$ cat src/rtl/division_float_param_if.sv
// Start/finish handshake and operand/result bundle for division_float_param.
// The overflow/underflow flags exist only when FLOAT_DIV_FLAGS_EN is defined.
interface division_float_param_if #(
  parameter int unsigned EXP_W = 8,
  parameter int unsigned MAN_W = 23
);
  localparam int unsigned W = 1 + EXP_W + MAN_W;

  logic         start;
  logic [W-1:0] operand1;
  logic [W-1:0] operand2;
  logic [W-1:0] result;
  logic         finish;
  logic         illegal;
  logic         busy;

`ifdef FLOAT_DIV_FLAGS_EN
  logic overflow;
  logic underflow;

  modport master (
    output start, operand1, operand2,
    input  result, finish, illegal, busy, overflow, underflow
  );
  modport slave (
    input  start, operand1, operand2,
    output result, finish, illegal, busy, overflow, underflow
  );
`else
  modport master (
    output start, operand1, operand2,
    input  result, finish, illegal, busy
  );
  modport slave (
    input  start, operand1, operand2,
    output result, finish, illegal, busy
  );
`endif
endinterface

$ cat src/rtl/division_float_param.sv
// Iterative restoring floating-point divider, RNE rounding, FTZ, fixed latency.
// Define FLOAT_DIV_FLAGS_EN to build the overflow/underflow status flags.
module division_float_param #(
  parameter int unsigned EXP_W = 8,
  parameter int unsigned MAN_W = 23
) (
  input logic                   clock,
  input logic                   reset,
  division_float_param_if.slave bus
);
  localparam int unsigned W         = 1 + EXP_W + MAN_W;
  localparam int unsigned EW        = EXP_W + 2;
  localparam int unsigned DivCycles = MAN_W + 3;
  localparam int unsigned CntW      = $clog2(DivCycles);
  localparam logic [EW-1:0]    Bias    = EW'((1 << (EXP_W - 1)) - 1);
  localparam logic [EXP_W-1:0] ExpOnes = '1;

  typedef enum logic [2:0] {StIdle, StUnpack, StDivide, StNorm, StRound, StDone} state_e;
  typedef enum logic [1:0] {SpNone, SpNan, SpInf, SpZero} special_e;

  state_e state_q, state_d;

  logic [W-1:0]     a_q, b_q;
  logic             sign_q;
  special_e         special_q;
  logic             special_ill_q;
  logic [MAN_W+1:0] rem_q;
  logic [MAN_W:0]   div_q;
  logic [MAN_W+2:0] quo_q;
  logic             sticky_q;
  logic [CntW-1:0]  cnt_q;
  logic [EW-1:0]    e_q;
  logic [W-1:0]     result_q;
  logic             illegal_q;

  // Operand classification (exponent field 0 is zero, denormals included)
  logic [EXP_W-1:0] e1, e2;
  logic [MAN_W-1:0] f1, f2;
  logic a_zero, a_inf, a_nan, b_zero, b_inf, b_nan;
  special_e sp;
  logic     sp_ill;

  assign e1 = a_q[W-2:MAN_W];
  assign f1 = a_q[MAN_W-1:0];
  assign e2 = b_q[W-2:MAN_W];
  assign f2 = b_q[MAN_W-1:0];

  always_comb begin
    a_zero = (e1 == '0);
    a_inf  = (e1 == ExpOnes) && (f1 == '0);
    a_nan  = (e1 == ExpOnes) && (f1 != '0);
    b_zero = (e2 == '0);
    b_inf  = (e2 == ExpOnes) && (f2 == '0);
    b_nan  = (e2 == ExpOnes) && (f2 != '0);
    sp     = SpNone;
    sp_ill = 1'b0;
    if (a_nan || b_nan || (a_zero && b_zero) || (a_inf && b_inf)) begin
      sp     = SpNan;
      sp_ill = 1'b1;
    end else if (b_zero && !a_inf) begin
      sp     = SpInf;
      sp_ill = 1'b1;
    end else if (a_inf) begin
      sp = SpInf;
    end else if (b_inf || a_zero) begin
      sp = SpZero;
    end
  end

  // One restoring step: remainder always stays below twice the divisor
  logic           rem_ge;
  logic [MAN_W:0] rem_sub;

  always_comb begin
    rem_ge  = (rem_q >= {1'b0, div_q});
    rem_sub = rem_ge ? (MAN_W + 1)'(rem_q - {1'b0, div_q}) : rem_q[MAN_W:0];
  end

  // Rounding on the normalised quotient: hidden bit at MSB, then guard and round bits
  logic [MAN_W:0]  frac_sum;
  logic            round_up;
  logic            carry;
  logic [EW-1:0]   e_rnd;
  logic            ovf, unf;
  logic [W-1:0]    res_comb;

  always_comb begin
    round_up = quo_q[1] && (quo_q[0] || sticky_q || quo_q[2]);
    frac_sum = {1'b0, quo_q[MAN_W+1:2]} + {{MAN_W{1'b0}}, round_up};
    carry    = frac_sum[MAN_W];
    e_rnd    = e_q + {{(EW-1){1'b0}}, carry};
    ovf      = !e_rnd[EW-1] && (e_rnd[EXP_W:0] >= {1'b0, ExpOnes});
    unf      = e_rnd[EW-1] || (e_rnd == '0);
    res_comb = '0;
    unique case (special_q)
      SpNan:  res_comb = {1'b0, ExpOnes, 1'b1, {(MAN_W-1){1'b0}}};
      SpInf:  res_comb = {sign_q, ExpOnes, {MAN_W{1'b0}}};
      SpZero: res_comb = {sign_q, {(W-1){1'b0}}};
      SpNone: begin
        if (ovf) begin
          res_comb = {sign_q, ExpOnes, {MAN_W{1'b0}}};
        end else if (unf) begin
          res_comb = {sign_q, {(W-1){1'b0}}};
        end else begin
          res_comb = {sign_q, e_rnd[EXP_W-1:0], frac_sum[MAN_W-1:0]};
        end
      end
    endcase
  end

  always_comb begin
    state_d = state_q;
    unique case (state_q)
      StIdle:   if (bus.start) state_d = StUnpack;
      StUnpack: state_d = StDivide;
      StDivide: if (cnt_q == CntW'(DivCycles - 1)) state_d = StNorm;
      StNorm:   state_d = StRound;
      StRound:  state_d = StDone;
      StDone:   state_d = StIdle;
      default:  state_d = StIdle;
    endcase
  end

  always_ff @(posedge clock) begin
    if (reset) state_q <= StIdle;
    else       state_q <= state_d;
  end

  always_ff @(posedge clock) begin
    if (reset) begin
      a_q           <= '0;
      b_q           <= '0;
      sign_q        <= 1'b0;
      special_q     <= SpNone;
      special_ill_q <= 1'b0;
      rem_q         <= '0;
      div_q         <= '0;
      quo_q         <= '0;
      sticky_q      <= 1'b0;
      cnt_q         <= '0;
      e_q           <= '0;
      result_q      <= '0;
      illegal_q     <= 1'b0;
    end else begin
      case (state_q)
        StIdle: begin
          if (bus.start) begin
            a_q <= bus.operand1;
            b_q <= bus.operand2;
          end
        end
        StUnpack: begin
          sign_q        <= a_q[W-1] ^ b_q[W-1];
          special_q     <= sp;
          special_ill_q <= sp_ill;
          rem_q         <= {2'b01, f1};
          div_q         <= {1'b1, f2};
          quo_q         <= '0;
          cnt_q         <= '0;
          e_q           <= {2'b00, e1} - {2'b00, e2} + Bias;
        end
        StDivide: begin
          rem_q <= {rem_sub, 1'b0};
          quo_q <= {quo_q[MAN_W+1:0], rem_ge};
          cnt_q <= cnt_q + 1'b1;
        end
        StNorm: begin
          sticky_q <= (rem_q != '0);
          if (!quo_q[MAN_W+2]) begin
            quo_q <= {quo_q[MAN_W+1:0], 1'b0};
            e_q   <= e_q - {{(EW-1){1'b0}}, 1'b1};
          end
        end
        StRound: begin
          result_q  <= res_comb;
          illegal_q <= special_ill_q;
        end
        default: ;
      endcase
    end
  end

  assign bus.result  = result_q;
  assign bus.illegal = illegal_q;
  assign bus.finish  = (state_q == StDone);
  assign bus.busy    = (state_q != StIdle);

`ifdef FLOAT_DIV_FLAGS_EN
  logic den_q, overflow_q, underflow_q;

  always_ff @(posedge clock) begin
    if (reset) begin
      den_q       <= 1'b0;
      overflow_q  <= 1'b0;
      underflow_q <= 1'b0;
    end else if (state_q == StUnpack) begin
      // Denormal dividend over a normal divisor: the true quotient was nonzero
      den_q <= a_zero && (f1 != '0) && !b_zero && (e2 != ExpOnes);
    end else if (state_q == StRound) begin
      overflow_q  <= (special_q == SpNone) && ovf;
      underflow_q <= ((special_q == SpNone) && !ovf && unf) || den_q;
    end
  end

  assign bus.overflow  = overflow_q;
  assign bus.underflow = underflow_q;
`endif

endmodule
$ cat src/flat_wrapper.sv
// flat-port wrapper written by rule: the top's interface ports become plain ports
module division_float_param_flat 
#(
  parameter int unsigned EXP_W = 8,
  parameter int unsigned MAN_W = 23
)
  (clock, reset, bus_start, bus_operand1, bus_operand2, bus_result, bus_finish, bus_illegal, bus_busy);
  division_float_param_if #(.EXP_W(EXP_W), .MAN_W(MAN_W)) bus_i ();
  input logic clock;
  input logic reset;
  input wire logic [$bits(bus_i.start)-1:0] bus_start;
  input wire logic [$bits(bus_i.operand1)-1:0] bus_operand1;
  input wire logic [$bits(bus_i.operand2)-1:0] bus_operand2;
  output wire logic [$bits(bus_i.result)-1:0] bus_result;
  output wire logic [$bits(bus_i.finish)-1:0] bus_finish;
  output wire logic [$bits(bus_i.illegal)-1:0] bus_illegal;
  output wire logic [$bits(bus_i.busy)-1:0] bus_busy;
  assign bus_i.start = bus_start;
  assign bus_i.operand1 = bus_operand1;
  assign bus_i.operand2 = bus_operand2;
  assign bus_result = bus_i.result;
  assign bus_finish = bus_i.finish;
  assign bus_illegal = bus_i.illegal;
  assign bus_busy = bus_i.busy;
  division_float_param #(.EXP_W(EXP_W), .MAN_W(MAN_W)) u_core (.clock(clock), .reset(reset), .bus(bus_i));
endmodule
$ cat config.mk
export PLATFORM = asap7
export DESIGN_NAME = division_float_param_flat
export DESIGN_NICKNAME = d
export VERILOG_FILES = /design/src/rtl/division_float_param_if.sv /design/src/rtl/division_float_param.sv /design/src/flat_wrapper.sv
export SDC_FILE = /design/constraint.sdc
export NUM_CORES = 1
export LEC_CHECK = 0
export ABC_CLOCK_PERIOD_IN_PS = 375
export BUFFER_PORTS_ARGS = -buffer_cell BUFx2_ASAP7_75t_R
export CAP_MARGIN = 0
export CORE_MARGIN = 1
export CORE_UTILIZATION = 35
export CORNER = BC
export CTS_CLUSTER_DIAMETER = 50
export DETAILED_ROUTE_END_ITERATION = 16
export PLACE_DENSITY_LB_ADDON = 0.1
export SYNTH_ARGS = -nofsm -noshare
export SYNTH_HDL_FRONTEND = slang
export SYNTH_SLANG_ARGS = --single-unit
$ cat constraint.sdc
# times in ps, capacitances in fF
create_clock -name clock -period 375 [get_ports clock]
set_input_delay 37.5 -clock clock [delete_from_list [all_inputs] [get_ports clock]]
set_output_delay 37.5 -clock clock [all_outputs]
set_load 1 [all_outputs]
==> results of run 1 <==
power by group through the flow:
stage,Clock (mW),Combinational [mW],Sequential [mW]
floorplan,0,1.89,1.11
finish,0.870,2.04,1.14
detailed placement,0,2.03,1.16
CTS,0.887,2.05,1.14
global route,0.915,2.14,1.15
global placement,0,2.03,1.16
synth_stat cells (all sizes together), types with 12 or more instances:
library cell and n:
AO32 22, AND2 98, NAND2 136, AOI21 12, OR2 21, DFFHQN 195, OR3 36, INV 124
OAI22 34, AO221 21, OAI21 28, MAJ 13, AO21 62, XOR2 24, AND5 14, OA211 123
NOR2 17, AND3 32, BUF 84, OA21 34, XNOR2 66, AND4 19
metal layers:
layer	vias to the layer above	GRT usage, %
M1	4690	-
M2	6496	21.33
M3	391	14.95
M4	53	2.261
M5	0	1.880
M6	0	0
M7	-	0
cells in the final DEF, fill, tap and decap left out, types with 4 or more instances in the layout:
cell and count:
AO221x1_ASAP7_75t_R 21, AND3x1_ASAP7_75t_R 30, INVx3_ASAP7_75t_R 4, AND4x1_ASAP7_75t_R 19
OA21x2_ASAP7_75t_R 34, OR3x1_ASAP7_75t_R 35, NAND3x1_ASAP7_75t_R 6, OR2x2_ASAP7_75t_R 21
BUFx2_ASAP7_75t_R 172, DFFHQNx1_ASAP7_75t_R 194, OA31x2_ASAP7_75t_R 4, INVx1_ASAP7_75t_R 122
XNOR2x2_ASAP7_75t_R 66, MAJx2_ASAP7_75t_R 13, OA211x2_ASAP7_75t_R 123, BUFx3_ASAP7_75t_R 28
OAI21x1_ASAP7_75t_R 28, OR5x1_ASAP7_75t_R 8, BUFx6f_ASAP7_75t_R 4, BUFx16f_ASAP7_75t_R 16
OAI22x1_ASAP7_75t_R 34, AO32x1_ASAP7_75t_R 12, AO22x1_ASAP7_75t_R 5, AOI22x1_ASAP7_75t_R 4
NAND2x1_ASAP7_75t_R 135, AOI21x1_ASAP7_75t_R 12, FAx1_ASAP7_75t_R 6, NOR2x1_ASAP7_75t_R 17
AND2x2_ASAP7_75t_R 98, AND5x1_ASAP7_75t_R 14, XOR2x2_ASAP7_75t_R 24, AO32x2_ASAP7_75t_R 10
AOI211x1_ASAP7_75t_R 5, AO21x1_ASAP7_75t_R 62
critical path: stages, from the launching register on:
cell	delay, ps
DFFHQNx1_ASAP7_75t_R	37
OR5x1_ASAP7_75t_R	44
OR5x1_ASAP7_75t_R	40
OR3x2_ASAP7_75t_R	28
OR4x1_ASAP7_75t_R	35
OR3x1_ASAP7_75t_R	29
XOR2x2_ASAP7_75t_R	23
INVx2_ASAP7_75t_R	8
OA21x2_ASAP7_75t_R	27
AND3x2_ASAP7_75t_R	35
AO32x2_ASAP7_75t_R	28
flip-flops by register name (all words and copies together), names as in the netlist:
| register | count |
|---|---|
| u_core.b_q | 32 |
| u_core.special_q | 2 |
| u_core.a_q | 32 |
| u_core.sign_q | 1 |
| u_core.cnt_q | 5 |
| u_core.bus.illegal | 1 |
| u_core.bus.result | 32 |
| u_core.special_ill_q | 1 |
| u_core.div_q | 24 |
| u_core.quo_q | 26 |
| u_core.state_q | 3 |
| u_core.rem_q | 25 |
| u_core.e_q | 10 |
| u_core.sticky_q | 1 |
layout make-up:
type	instances	area [um^2]	area share (%)
flip-flops and latches	195	56.88	30.45
repair buffers	203	15.50	8.298
clock buffers	22	6.401	3.427
multi-input cells	861	96.20	51.51
clock inverters	10	1.677	0.8977
well taps	160	4.666	2.498
inverters	124	5.453	2.920
per-stage QoR:
step / utilization (%) / setup slack [ps] / area, um^2 / power (mW) / hold WS [ps]
2_1_floorplan: - / 1.109 / 164.9 / 2.999 / 34.34
3_3_place_gp: 37.11 / 24.92 / 173.6 / 3.195 / 35.51
3_5_place_dp: 37.11 / 23.17 / 173.6 / 3.195 / 35.69
4_1_cts: 39.87 / 26.63 / 186.5 / 4.079 / 0.09791
5_1_grt: 39.93 / 13.64 / 186.8 / 4.204 / 0.06421
6_report: 39.93 / 21.81 / 186.8 / 4.052 / 5.064
kinds of logic after synthesis:
family | Yosys count | synth area share (%)
AO/OA/AOI/OAI | 361 | 26.12
XOR/XNOR | 90 | 8.756
buffers and inverters | 208 | 7.191
AND/OR/NAND/NOR | 391 | 21.66
adder cells (fa/ha/maj) | 19 | 1.778
flip-flops | 195 | 34.49
path summary, 6_finish.rpt:
kind	end	slack, ps	depth (start not counted)
hold / removal	u_core.a_q[15]$_SDFFE_PP0P_	5	3
setup reg to reg	u_core.bus.result[6]$_SDFFE_PP0P_	22	10
setup / recovery	u_core.bus.result[6]$_SDFFE_PP0P_	22	10
hold reg to reg	u_core.bus.result[21]$_SDFFE_PP0P_	36	1
==> metrics.txt, run 1 <==
# TYPE chip_impl_metric gauge
chip_impl_info{name="outcome",value="finished, final reports clean"} 1
chip_impl_metric{name="proportion_of_register_bits_with_asynchronous_set_or_reset_after_synthesis",unit="%"} 0
chip_impl_metric{name="drc",unit=""} 0
chip_impl_info{name="synth-main-ff-cell",value="DFFHQNx1_ASAP7_75t_R"} 1
chip_impl_info{name="min_path_type",value="in -> reg"} 1
chip_impl_metric{name="netlist_instances",unit=""} 1264
chip_impl_metric{name="power_density",unit="nW/um^2"} 21700
chip_impl_info{name="root_buf_cell",value="BUFx8_ASAP7_75t_R"} 1
chip_impl_metric{name="postCtsHoldBufs",unit=""} 66
chip_impl_metric{name="arrival",unit="ps"} 406
chip_impl_metric{name="layout.nets",unit=""} 1475
chip_impl_metric{name="postCtsResizedCells",unit=""} 0
chip_impl_metric{name="port_buffers",unit=""} 101
chip_impl_metric{name="avgSynthCellArea",unit="um^2"} 0.1304
chip_impl_info{name="worst_setup_path_startpoint",value="u_core.quo_q[4]$_SDFFE_PP0P_"} 1
chip_impl_metric{name="core.rowCount",unit=""} 80
chip_impl_metric{name="register_bit_count_reported_by_yosys",unit=""} 195
chip_impl_metric{name="clkPwrFrac",unit="%"} 21.5
chip_impl_metric{name="timing_worst_slew_pin_value",unit="ps"} 205.6
chip_impl_metric{name="peakVddDrop",unit="mV"} 7.966
chip_impl_metric{name="routed_wire_length_per_instance",unit="um"} 2.383
chip_impl_metric{name="antenna-diode-count",unit=""} 0
chip_impl_metric{name="required",unit="ps"} 428
chip_impl_metric{name="switching_power",unit="mW"} 1.432
chip_impl_metric{name="cts.htree.levels",unit=""} 4
chip_impl_metric{name="post_dp_hpwl",unit="mm"} 2.755
chip_impl_metric{name="synth.yosys.warnings",unit=""} 1
chip_impl_metric{name="instances_no_fill",unit=""} 1575
chip_impl_metric{name="final_weighted_congestion_of_routability_driven_global_placement",unit=""} 0.5407
chip_impl_metric{name="numPlacedInstances",unit=""} 1473
chip_impl_metric{name="grt_pass1_vias",unit=""} 10557
chip_impl_metric{name="final_antenna_net_count",unit=""} 0
chip_impl_metric{name="grt_max_degree",unit=""} 95
chip_impl_metric{name="clkTransAtPathRegs",unit="ps"} 11
chip_impl_info{name="hold_path.startpoint",value="bus_operand1[15]"} 1
chip_impl_metric{name="starting_density",unit="%"} 35.24
chip_impl_metric{name="wl_m2",unit="mm"} 1.826
chip_impl_info{name="element_type_at_the_critical_path_end",value="flop"} 1
chip_impl_metric{name="syn_area",unit="um^2"} 164.8
chip_impl_metric{name="drt_first_iter_violations",unit=""} 238
chip_impl_metric{name="fraction_of_the_yosys_area_taken_by_sequential_cells",unit="%"} 34.49
chip_impl_info{name="highest-signal-layer",value="M5"} 1
chip_impl_metric{name="layout-drive-gt1-share",unit="%"} 45.23
chip_impl_metric{name="fillers",unit=""} 2288
chip_impl_metric{name="worst_slew_margin_rel",unit="%"} 35.75
chip_impl_metric{name="critical_path_peak_fanout",unit=""} 13
chip_impl_metric{name="cts_num_sinks",unit=""} 195
chip_impl_metric{name="grt_pass1_wl",unit="mm"} 5.834
chip_impl_info{name="cts_tree",value="done"} 1
chip_impl_metric{name="achievable-frequency",unit="MHz"} 2831
chip_impl_info{name="timing.critical_path.from_type",value="flop"} 1
chip_impl_metric{name="yosysTopAreaCellShare",unit="%"} 34.49
chip_impl_info{name="synth_area_leaders",value="DFFHQNx1_ASAP7_75t_R 34%, OA211x2_ASAP7_75t_R 8.7%, NAND2x1_ASAP7_75t_R 7.2%"} 1
chip_impl_metric{name="area.growth.synth_to_final",unit="%"} 13.30
chip_impl_metric{name="cts_inserted_buffers",unit=""} 17
chip_impl_metric{name="skew",unit="ps"} 10.11
chip_impl_metric{name="dr_wl_m3",unit="mm"} 1.682
chip_impl_metric{name="finalHoldViolCount",unit=""} 0
chip_impl_metric{name="fp.dieArea",unit="um^2"} 561.7
chip_impl_metric{name="synth.lib_cells_used.distinct",unit=""} 42
chip_impl_metric{name="mappedNetlistNets",unit=""} 1337
chip_impl_info{name="path_class",value="reg -> reg"} 1
chip_impl_info{name="synth_top_area_cell",value="DFFHQNx1_ASAP7_75t_R"} 1
chip_impl_metric{name="final_max_slew_viol_count",unit=""} 0
chip_impl_metric{name="power_report.internal_total",unit="mW"} 2.619
chip_impl_metric{name="setup-tns-final",unit="ps"} 0
chip_impl_metric{name="period_share",unit="%"} 94.18
chip_impl_metric{name="power_frac_comb",unit="%"} 50.4
chip_impl_metric{name="design.core.area",unit="um^2"} 467.7
chip_impl_metric{name="pwr-share-seq",unit="%"} 28.1
chip_impl_metric{name="maxCapViolations",unit=""} 0
chip_impl_info{name="rsz0062_at_grt",value="no"} 1
chip_impl_info{name="r2r-start",value="u_core.quo_q[4]$_SDFFE_PP0P_"} 1
chip_impl_metric{name="io-pin-count",unit=""} 102
chip_impl_metric{name="drt_wl_total",unit="mm"} 3.754
chip_impl_metric{name="width_of_the_die",unit="um"} 23.70
chip_impl_metric{name="sw_frac_of_total",unit="%"} 35.35
chip_impl_metric{name="route.m4.wl",unit="um"} 181
chip_impl_metric{name="die_height",unit="um"} 23.70
chip_impl_metric{name="global_route.overflow_total",unit=""} 0
chip_impl_metric{name="finalSetupViolCount",unit=""} 0
chip_impl_metric{name="worstSkewPairLatency",unit="ps"} 66
chip_impl_metric{name="min_period",unit="ps"} 353.2
chip_impl_metric{name="cts_setup_buffers",unit=""} 0
chip_impl_metric{name="drt_pre_antenna_iters",unit=""} 4
chip_impl_metric{name="num_vias",unit=""} 11630
chip_impl_metric{name="gr-usage-all-layers",unit="%"} 8.240
chip_impl_metric{name="leakagePower",unit="nW"} 124.8
chip_impl_metric{name="buffers_from_clock_root_to_sink_at_most",unit=""} 2
chip_impl_metric{name="post_drt_via_cell_ratio",unit=""} 7.384
No activity file was read; power rests on OpenSTA's default activity.
==> inputs of run 2 (changes only) <==
==> constraint.sdc (replaced) <==
# times in ps, capacitances in fF
create_clock -name clock -period 375 [get_ports clock]
set_input_delay 18.75 -clock clock [delete_from_list [all_inputs] [get_ports clock]]
set_output_delay 18.75 -clock clock [all_outputs]
set_load 1 [all_outputs]
==> run 2 against run 1 <==
Power grew 2.6%. Sequential power is essentially flat. Cell area grew 5.5%. Final cell count grew 7.9%. Via count grew 5.5%. Register-to-register slack is essentially flat. Worst setup slack gained 1.1 ps. Highest routed layer unchanged. First-iteration DRC count grew 19%.
==> metrics.txt, run 2 (synthesis gave the netlist of run 1 again) <==
# TYPE chip_impl_metric gauge
chip_impl_metric{name="buffers_from_clock_root_to_sink_at_most",unit=""} 2
chip_impl_metric{name="final_antenna_net_count",unit=""} 0
chip_impl_info{name="min_path_type",value="in -> reg"} 1
chip_impl_metric{name="fillers",unit=""} 2377
chip_impl_metric{name="starting_density",unit="%"} 35.24
chip_impl_metric{name="finalHoldViolCount",unit=""} 0
chip_impl_metric{name="routed_wire_length_per_instance",unit="um"} 2.247
chip_impl_metric{name="cts_num_sinks",unit=""} 195
chip_impl_metric{name="drt_first_iter_violations",unit=""} 283
chip_impl_metric{name="required",unit="ps"} 429
chip_impl_metric{name="finalSetupViolCount",unit=""} 0
chip_impl_metric{name="grt_max_degree",unit=""} 125
chip_impl_metric{name="pwr-share-seq",unit="%"} 27.4
chip_impl_metric{name="grt_pass1_vias",unit=""} 11117
chip_impl_metric{name="port_buffers",unit=""} 101
chip_impl_info{name="element_type_at_the_critical_path_end",value="flop"} 1
chip_impl_metric{name="cts.htree.levels",unit=""} 4
chip_impl_metric{name="layout.nets",unit=""} 1599
chip_impl_metric{name="fp.dieArea",unit="um^2"} 561.7
chip_impl_metric{name="width_of_the_die",unit="um"} 23.70
chip_impl_metric{name="clkPwrFrac",unit="%"} 22.0
chip_impl_metric{name="die_height",unit="um"} 23.70
chip_impl_metric{name="arrival",unit="ps"} 406
chip_impl_metric{name="timing_worst_slew_pin_value",unit="ps"} 150.2
chip_impl_metric{name="worstSkewPairLatency",unit="ps"} 66
chip_impl_metric{name="grtUsagem2",unit="%"} 21.31
chip_impl_info{name="final_common_cell",value="BUFx2_ASAP7_75t_R"} 1
chip_impl_metric{name="drc",unit=""} 0
chip_impl_metric{name="final_max_slew_viol_count",unit=""} 0
chip_impl_metric{name="use_m4",unit="%"} 2.482
chip_impl_metric{name="critical_path_peak_fanout",unit=""} 13
chip_impl_info{name="most_heavily_used_metal_layer_in_global_routing",value="M2"} 1
chip_impl_metric{name="drt_pre_antenna_iters",unit=""} 3
chip_impl_info{name="root_buf_cell",value="BUFx8_ASAP7_75t_R"} 1
chip_impl_metric{name="layout_setup_ws",unit="ps"} 22.93
chip_impl_metric{name="post_dp_hpwl",unit="mm"} 2.750
chip_impl_metric{name="switching_power",unit="mW"} 1.476
chip_impl_info{name="outcome",value="finished, final reports clean"} 1
chip_impl_metric{name="cts_setup_buffers",unit=""} 0
chip_impl_metric{name="post_drt_via_cell_ratio",unit=""} 7.218
chip_impl_metric{name="global_route.overflow_total",unit=""} 0
chip_impl_metric{name="core.rowCount",unit=""} 80
chip_impl_metric{name="cts_inserted_buffers",unit=""} 17
chip_impl_metric{name="power_report.internal_total",unit="mW"} 2.683
chip_impl_metric{name="setup-tns-final",unit="ps"} 0
chip_impl_metric{name="groute.layer.m3.usage",unit="%"} 15.17
chip_impl_metric{name="layout-drive-gt1-share",unit="%"} 49.64
chip_impl_info{name="rsz0062_at_grt",value="no"} 1
chip_impl_info{name="mostFrequentLayoutCells",value="294 x BUFx2_ASAP7_75t_R, 194 x DFFHQNx1_ASAP7_75t_R, 135 x NAND2x1_ASAP7_75t_R, 123 x OA211x2_ASAP7_75t_R, 122 x INVx1_ASAP7_75t_R"} 1
chip_impl_metric{name="maxCapViolations",unit=""} 0
chip_impl_metric{name="peakVddDrop",unit="mV"} 7.674
chip_impl_metric{name="sw_frac_of_total",unit="%"} 35.48
chip_impl_metric{name="min_period",unit="ps"} 352.1
chip_impl_metric{name="power_frac_comb",unit="%"} 50.6
chip_impl_metric{name="area.growth.synth_to_final",unit="%"} 19.56
chip_impl_metric{name="design.core.area",unit="um^2"} 467.7
chip_impl_metric{name="final_weighted_congestion_of_routability_driven_global_placement",unit=""} 0.5386
chip_impl_metric{name="gr-usage-all-layers",unit="%"} 8.314
chip_impl_metric{name="place_ws",unit="ps"} 23.82
chip_impl_metric{name="achievable-frequency",unit="MHz"} 2840
chip_impl_metric{name="worst_slew_margin_rel",unit="%"} 53.06
chip_impl_metric{name="total_power",unit="mW"} 4.159
chip_impl_metric{name="grt_pass1_wl",unit="mm"} 5.916
chip_impl_metric{name="power_density",unit="nW/um^2"} 21100
chip_impl_metric{name="skew",unit="ps"} 8.387
chip_impl_metric{name="drt_wl_total",unit="mm"} 3.817
chip_impl_metric{name="leakagePower",unit="nW"} 131.5
chip_impl_metric{name="num_vias",unit=""} 12264
chip_impl_info{name="cts_tree",value="done"} 1
chip_impl_info{name="timing.critical_path.from_type",value="flop"} 1
chip_impl_metric{name="antenna-diode-count",unit=""} 0
chip_impl_metric{name="clkTransAtPathRegs",unit="ps"} 12
chip_impl_info{name="path_class",value="reg -> reg"} 1
chip_impl_metric{name="period_share",unit="%"} 93.89
chip_impl_metric{name="io-pin-count",unit=""} 102
## run 2: cell count changes in the layout (fill, tap and decap cells not counted)
cell                      before  now
INVx5_ASAP7_75t_R              1    2
BUFx24_ASAP7_75t_R             1    3
CKINVDCx8_ASAP7_75t_R          0    2
CKINVDCx5p33_ASAP7_75t_R       0    2
BUFx3_ASAP7_75t_R             28   29
BUFx6f_ASAP7_75t_R             4    3
BUFx4f_ASAP7_75t_R             1    0
INVx8_ASAP7_75t_R              0    1
INVx3_ASAP7_75t_R              4    1
BUFx2_ASAP7_75t_R            172  294
BUFx12_ASAP7_75t_R             2    1
CKINVDCx6p67_ASAP7_75t_R       3    2
## run 2: path summary, 6_finish.rpt
check | slack [ps] | startpoint | cells past startpoint | end
worst max-delay path | 23 | u_core.quo_q[4]$_SDFFE_PP0P_ | 10 | u_core.bus.result[7]$_SDFFE_PP0P_
worst min register to register | 36 | u_core.bus.result[21]$_SDFFE_PP0P_ | 1 | u_core.bus.result[21]$_SDFFE_PP0P_
worst min-delay path | 2 | bus_operand1[22] | 4 | u_core.a_q[22]$_SDFFE_PP0P_
worst max register to register | 23 | u_core.quo_q[4]$_SDFFE_PP0P_ | 10 | u_core.bus.result[7]$_SDFFE_PP0P_
## run 2: per-layer routing
metal,part of all wire [%],wire (um)
M7,0,0
M6,0,0
M5,1.6,60
M4,5.4,205
M3,45,1733
M2,48,1817
## run 2: timing repair
item                      in CTS  in global routing
hold buffers                 189                  4
resized for setup              0                  0
hold endpoints to repair      74                  4
## run 2: critical path, stage by stage, from the launching register on
cell and delay (ps):
DFFHQNx1_ASAP7_75t_R 38, OR5x1_ASAP7_75t_R 44, OR5x1_ASAP7_75t_R 40, OR3x2_ASAP7_75t_R 29
OR4x1_ASAP7_75t_R 36, OR3x1_ASAP7_75t_R 29, XOR2x2_ASAP7_75t_R 23, INVx2_ASAP7_75t_R 8
OA21x2_ASAP7_75t_R 26, AND3x2_ASAP7_75t_R 35, AO32x2_ASAP7_75t_R 28
## run 2: layout make-up
cell class              instances  area, um^2  area share [%]
inverters                     124       5.453           2.767
well taps                     160       4.666           2.367
clock buffers                  20       6.415           3.255
repair buffers                327       24.84           12.61
flip-flops and latches        195       56.88           28.86
multi-input cells             861       96.20           48.81
clock inverters                12       2.639           1.339
## run 2: metrics by stage
stage | instance area, um^2 | instances | utilization, % | hold WS [ps]
final | 197.1 | 1699 | 42.14 | 2.143
after global routing | 197.1 | 1699 | 42.14 | 0.1956
after CTS | 196.8 | 1695 | 42.08 | 0.07359
after detailed placement | 174.0 | 1474 | 37.19 | 35.50
after global placement | 174.0 | 1474 | 37.19 | 35.45
after floorplan | 164.9 | 1264 | - | 29.83
## run 2: power groups by stage
stage | Sequential (mW) | Combinational (mW) | Clock, mW
finish | 1.14 | 2.10 | 0.915
global route | 1.15 | 2.20 | 0.957
CTS | 1.14 | 2.11 | 0.929
detailed placement | 1.16 | 2.03 | 0
global placement | 1.17 | 2.04 | 0
floorplan | 1.11 | 1.89 | 0
==> inputs of run 3 (changes only) <==
--- a/config.mk
+++ b/config.mk
@@ -9,7 +9,7 @@
 export BUFFER_PORTS_ARGS = -buffer_cell BUFx2_ASAP7_75t_R
 export CAP_MARGIN = 0
 export CORE_MARGIN = 1
-export CORE_UTILIZATION = 35
+export CORE_UTILIZATION = 55
 export CORNER = BC
 export CTS_CLUSTER_DIAMETER = 50
 export DETAILED_ROUTE_END_ITERATION = 16
==> run 3 against run 2 <==
Core utilization increased by 23 points. Combinational power about the same. Non-clock buffer count decreased by 1. Routed wire length decreased by 11%. Sequential power about the same. Critical endpoint is now u_core.bus.result[10]$_SDFFE_PP0P_. Clock-buffer cell count unchanged. Flip-flop and latch count unchanged. Global-route usage increased by 2.9 points. Sequential share of layout area increased by 0.65 points. Final cell count decreased by 2.1%.
==> metrics.txt, run 3 (synthesis gave the netlist of run 1 again) <==
# TYPE chip_impl_metric gauge
chip_impl_metric{name="num_vias",unit=""} 12308
chip_impl_info{name="mostFrequentLayoutCells",value="294 x BUFx2_ASAP7_75t_R, 194 x DFFHQNx1_ASAP7_75t_R, 135 x NAND2x1_ASAP7_75t_R, 123 x OA211x2_ASAP7_75t_R, 122 x INVx1_ASAP7_75t_R"} 1
chip_impl_info{name="r2r-start",value="u_core.quo_q[3]$_SDFFE_PP0P_"} 1
chip_impl_metric{name="layout-drive-gt1-share",unit="%"} 49.61
chip_impl_metric{name="layout.nets",unit=""} 1598
chip_impl_metric{name="io-pin-count",unit=""} 102
chip_impl_info{name="timing.critical_path.from_type",value="flop"} 1
chip_impl_metric{name="width_of_the_die",unit="um"} 19.31
chip_impl_metric{name="global_route.overflow_total",unit=""} 0
chip_impl_metric{name="final_antenna_net_count",unit=""} 0
chip_impl_metric{name="buffers_from_clock_root_to_sink_at_most",unit=""} 2
chip_impl_metric{name="worstSkewPairLatency",unit="ps"} 67
chip_impl_metric{name="ff2ff_setup_slack",unit="ps"} 26
chip_impl_metric{name="sw_frac_of_total",unit="%"} 36.28
chip_impl_metric{name="finalSetupViolCount",unit=""} 0
chip_impl_metric{name="critical_path_peak_fanout",unit=""} 13
chip_impl_metric{name="final-seq-area",unit="um^2"} 56.88
chip_impl_info{name="path_class",value="reg -> reg"} 1
chip_impl_metric{name="grt_pass1_wl",unit="mm"} 5.426
chip_impl_info{name="min_path_type",value="in -> reg"} 1
chip_impl_metric{name="core.rowCount",unit=""} 63
chip_impl_info{name="hold_path.startpoint",value="reset"} 1
chip_impl_metric{name="leakagePower",unit="nW"} 128.0
chip_impl_metric{name="worst_slew_margin_rel",unit="%"} 50.97
chip_impl_metric{name="maxCapViolations",unit=""} 0
chip_impl_info{name="final_common_cell",value="BUFx2_ASAP7_75t_R"} 1
chip_impl_info{name="cpLargestDelayFamily",value="simple AND/OR/NAND/NOR gates"} 1
chip_impl_metric{name="power_frac_comb",unit="%"} 54.0
chip_impl_metric{name="grt_max_degree",unit=""} 153
chip_impl_info{name="crit_path_top_delay_cell",value="DFFHQNx2_ASAP7_75t_R"} 1
chip_impl_metric{name="power_report.internal_total",unit="mW"} 2.476
chip_impl_metric{name="switching_power",unit="mW"} 1.410
chip_impl_metric{name="finalHoldViolCount",unit=""} 0
chip_impl_metric{name="fp.dieArea",unit="um^2"} 373.0
chip_impl_metric{name="cts_num_sinks",unit=""} 195
chip_impl_metric{name="setup-tns-final",unit="ps"} 0
chip_impl_metric{name="area.growth.synth_to_final",unit="%"} 16.93
chip_impl_metric{name="period_share",unit="%"} 93.01
chip_impl_info{name="rr_endpoint",value="u_core.bus.result[10]$_SDFFE_PP0P_"} 1
chip_impl_metric{name="achievable-frequency",unit="MHz"} 2867
chip_impl_info{name="root_buf_cell",value="BUFx4_ASAP7_75t_R"} 1
chip_impl_metric{name="holdPathStages",unit=""} 5
chip_impl_metric{name="postCtsResizedCells",unit=""} 0
chip_impl_info{name="critPathMostFrequentCell",value="OR5x1_ASAP7_75t_R"} 1
chip_impl_metric{name="drc",unit=""} 0
chip_impl_metric{name="cts.htree.levels",unit=""} 4
chip_impl_info{name="rsz0062_at_grt",value="no"} 1
chip_impl_info{name="cts_tree",value="done"} 1
chip_impl_metric{name="clkPwrFrac",unit="%"} 16.9
chip_impl_metric{name="routed_wire_length_per_instance",unit="um"} 2.035
chip_impl_metric{name="drt_pre_antenna_iters",unit=""} 4
chip_impl_metric{name="drt_first_iter_violations",unit=""} 319
chip_impl_metric{name="total_power",unit="mW"} 3.885
chip_impl_info{name="path_cells",value="OR5x1, OR5x1, OR3x2, OR4x1, OR3x1, XOR2x2, INVx2, OA21x2, AND3x2, AO32x2"} 1
chip_impl_metric{name="ff2ff_path_depth",unit=""} 10
chip_impl_metric{name="arrival",unit="ps"} 405
chip_impl_metric{name="timing_worst_slew_pin_value",unit="ps"} 156.9
chip_impl_metric{name="pwr-share-seq",unit="%"} 29.1
chip_impl_metric{name="final_max_slew_viol_count",unit=""} 0
chip_impl_metric{name="skew",unit="ps"} 6.237
chip_impl_metric{name="port_buffers",unit=""} 101
chip_impl_info{name="outcome",value="finished, final reports clean"} 1
chip_impl_metric{name="design.core.area",unit="um^2"} 293.9
chip_impl_info{name="timing.hold.worst_endpoint",value="u_core.bus.result[14]$_SDFFE_PP0P_"} 1
chip_impl_metric{name="drt_wl_total",unit="mm"} 3.387
chip_impl_metric{name="cts_inserted_buffers",unit=""} 17
chip_impl_metric{name="clkTransAtPathRegs",unit="ps"} 16
chip_impl_metric{name="power_density",unit="nW/um^2"} 20160
chip_impl_metric{name="required",unit="ps"} 431
chip_impl_metric{name="post_drt_via_cell_ratio",unit=""} 7.397
chip_impl_metric{name="final_weighted_congestion_of_routability_driven_global_placement",unit=""} 0.5876
chip_impl_metric{name="die_height",unit="um"} 19.31
chip_impl_metric{name="gr-usage-all-layers",unit="%"} 11.23
chip_impl_metric{name="antenna-diode-count",unit=""} 0
chip_impl_metric{name="post_dp_hpwl",unit="mm"} 2.384
chip_impl_metric{name="grt_pass1_vias",unit=""} 11180
chip_impl_metric{name="cts_setup_buffers",unit=""} 0
chip_impl_metric{name="multi_input_combinational_cell_area",unit="um^2"} 96.20
chip_impl_metric{name="starting_density",unit="%"} 56.08
chip_impl_metric{name="min_period",unit="ps"} 348.8
chip_impl_info{name="element_type_at_the_critical_path_end",value="flop"} 1
chip_impl_metric{name="max_stage_delay",unit="ps"} 43
chip_impl_metric{name="worstPathBufferInverterCount",unit=""} 1
chip_impl_metric{name="peakVddDrop",unit="mV"} 6.874
chip_impl_metric{name="fillers",unit=""} 1517
-- run 3: what timing repair did --
item | 4_1_cts | 5_1_grt
setup endpoints to repair | 0 | 0
endpoints found under the hold margin | 76 | 0
hold buffers | 193 | 0
-- run 3: power groups by stage --
stage / clock (mW) / combinational, mW / sequential [mW]
5_1_grt: 0.683 / 2.18 / 1.14
3_3_place_gp: 0 / 2.00 / 1.16
3_5_place_dp: 0 / 2.01 / 1.16
2_1_floorplan: 0 / 1.89 / 1.11
6_report: 0.656 / 2.10 / 1.13
4_1_cts: 0.661 / 2.09 / 1.13
-- run 3: worst max path at each step --
stage | from | endpoint | slack (ps) | depth (start not counted)
CTS | u_core.quo_q[3]$_SDFFE_PP0P_ | u_core.bus.result[4]$_SDFFE_PP0P_ | 28 | 10
global placement | u_core.quo_q[3]$_SDFFE_PP0P_ | u_core.bus.result[4]$_SDFFE_PP0P_ | 29 | 10
global route | u_core.quo_q[5]$_SDFFE_PP0P_ | u_core.bus.result[7]$_SDFFE_PP0P_ | 18 | 10
detailed placement | u_core.quo_q[3]$_SDFFE_PP0P_ | u_core.bus.result[6]$_SDFFE_PP0P_ | 28 | 10
floorplan | u_core.quo_q[2]$_SDFFE_PP0P_ | u_core.bus.result[10]$_SDFFE_PP0P_ | 1 | 14
finish | u_core.quo_q[3]$_SDFFE_PP0P_ | u_core.bus.result[10]$_SDFFE_PP0P_ | 26 | 10
-- run 3: worst min-delay path, cell delays in order --
cell and delay (ps):
BUFx2_ASAP7_75t_R 10, BUFx2_ASAP7_75t_R 13, INVx2_ASAP7_75t_R 7, NAND2x1_ASAP7_75t_R 23
OAI22x1_ASAP7_75t_R 9
-- run 3: final cells by class --
cell class,count,area share (%)
multi-input combinational,861,49.91
sequential,195,29.51
timing repair buffer,326,12.66
inverter,124,2.829
clock buffer,20,2.050
tap,126,1.906
clock inverter,12,1.135
-- run 3: stage by stage --
step | util (%) | std cells | hold slack (ps) | area, um^2 | worst slack, ps
6_report | 65.58 | 1664 | 4.889 | 192.7 | 26.19
4_1_cts | 65.58 | 1664 | 1.182 | 192.7 | 27.60
2_1_floorplan | - | 1264 | 29.83 | 164.9 | 1.109
3_3_place_gp | 58.70 | 1439 | 35.84 | 172.5 | 29.20
5_1_grt | 65.58 | 1664 | 2.553 | 192.7 | 18.36
3_5_place_dp | 58.70 | 1439 | 35.67 | 172.5 | 27.81
-- run 3: per-layer routing --
layer	wire length [um]	part of all wire, %	GRT usage (%)	vias up
M7	0	0	0	-
M6	0	0	0	0
M5	48	1.4	1.991	0
M4	264	7.8	2.969	63
M3	1598	47	21.61	586
M2	1476	44	28.18	6722
M1	-	-	-	4937
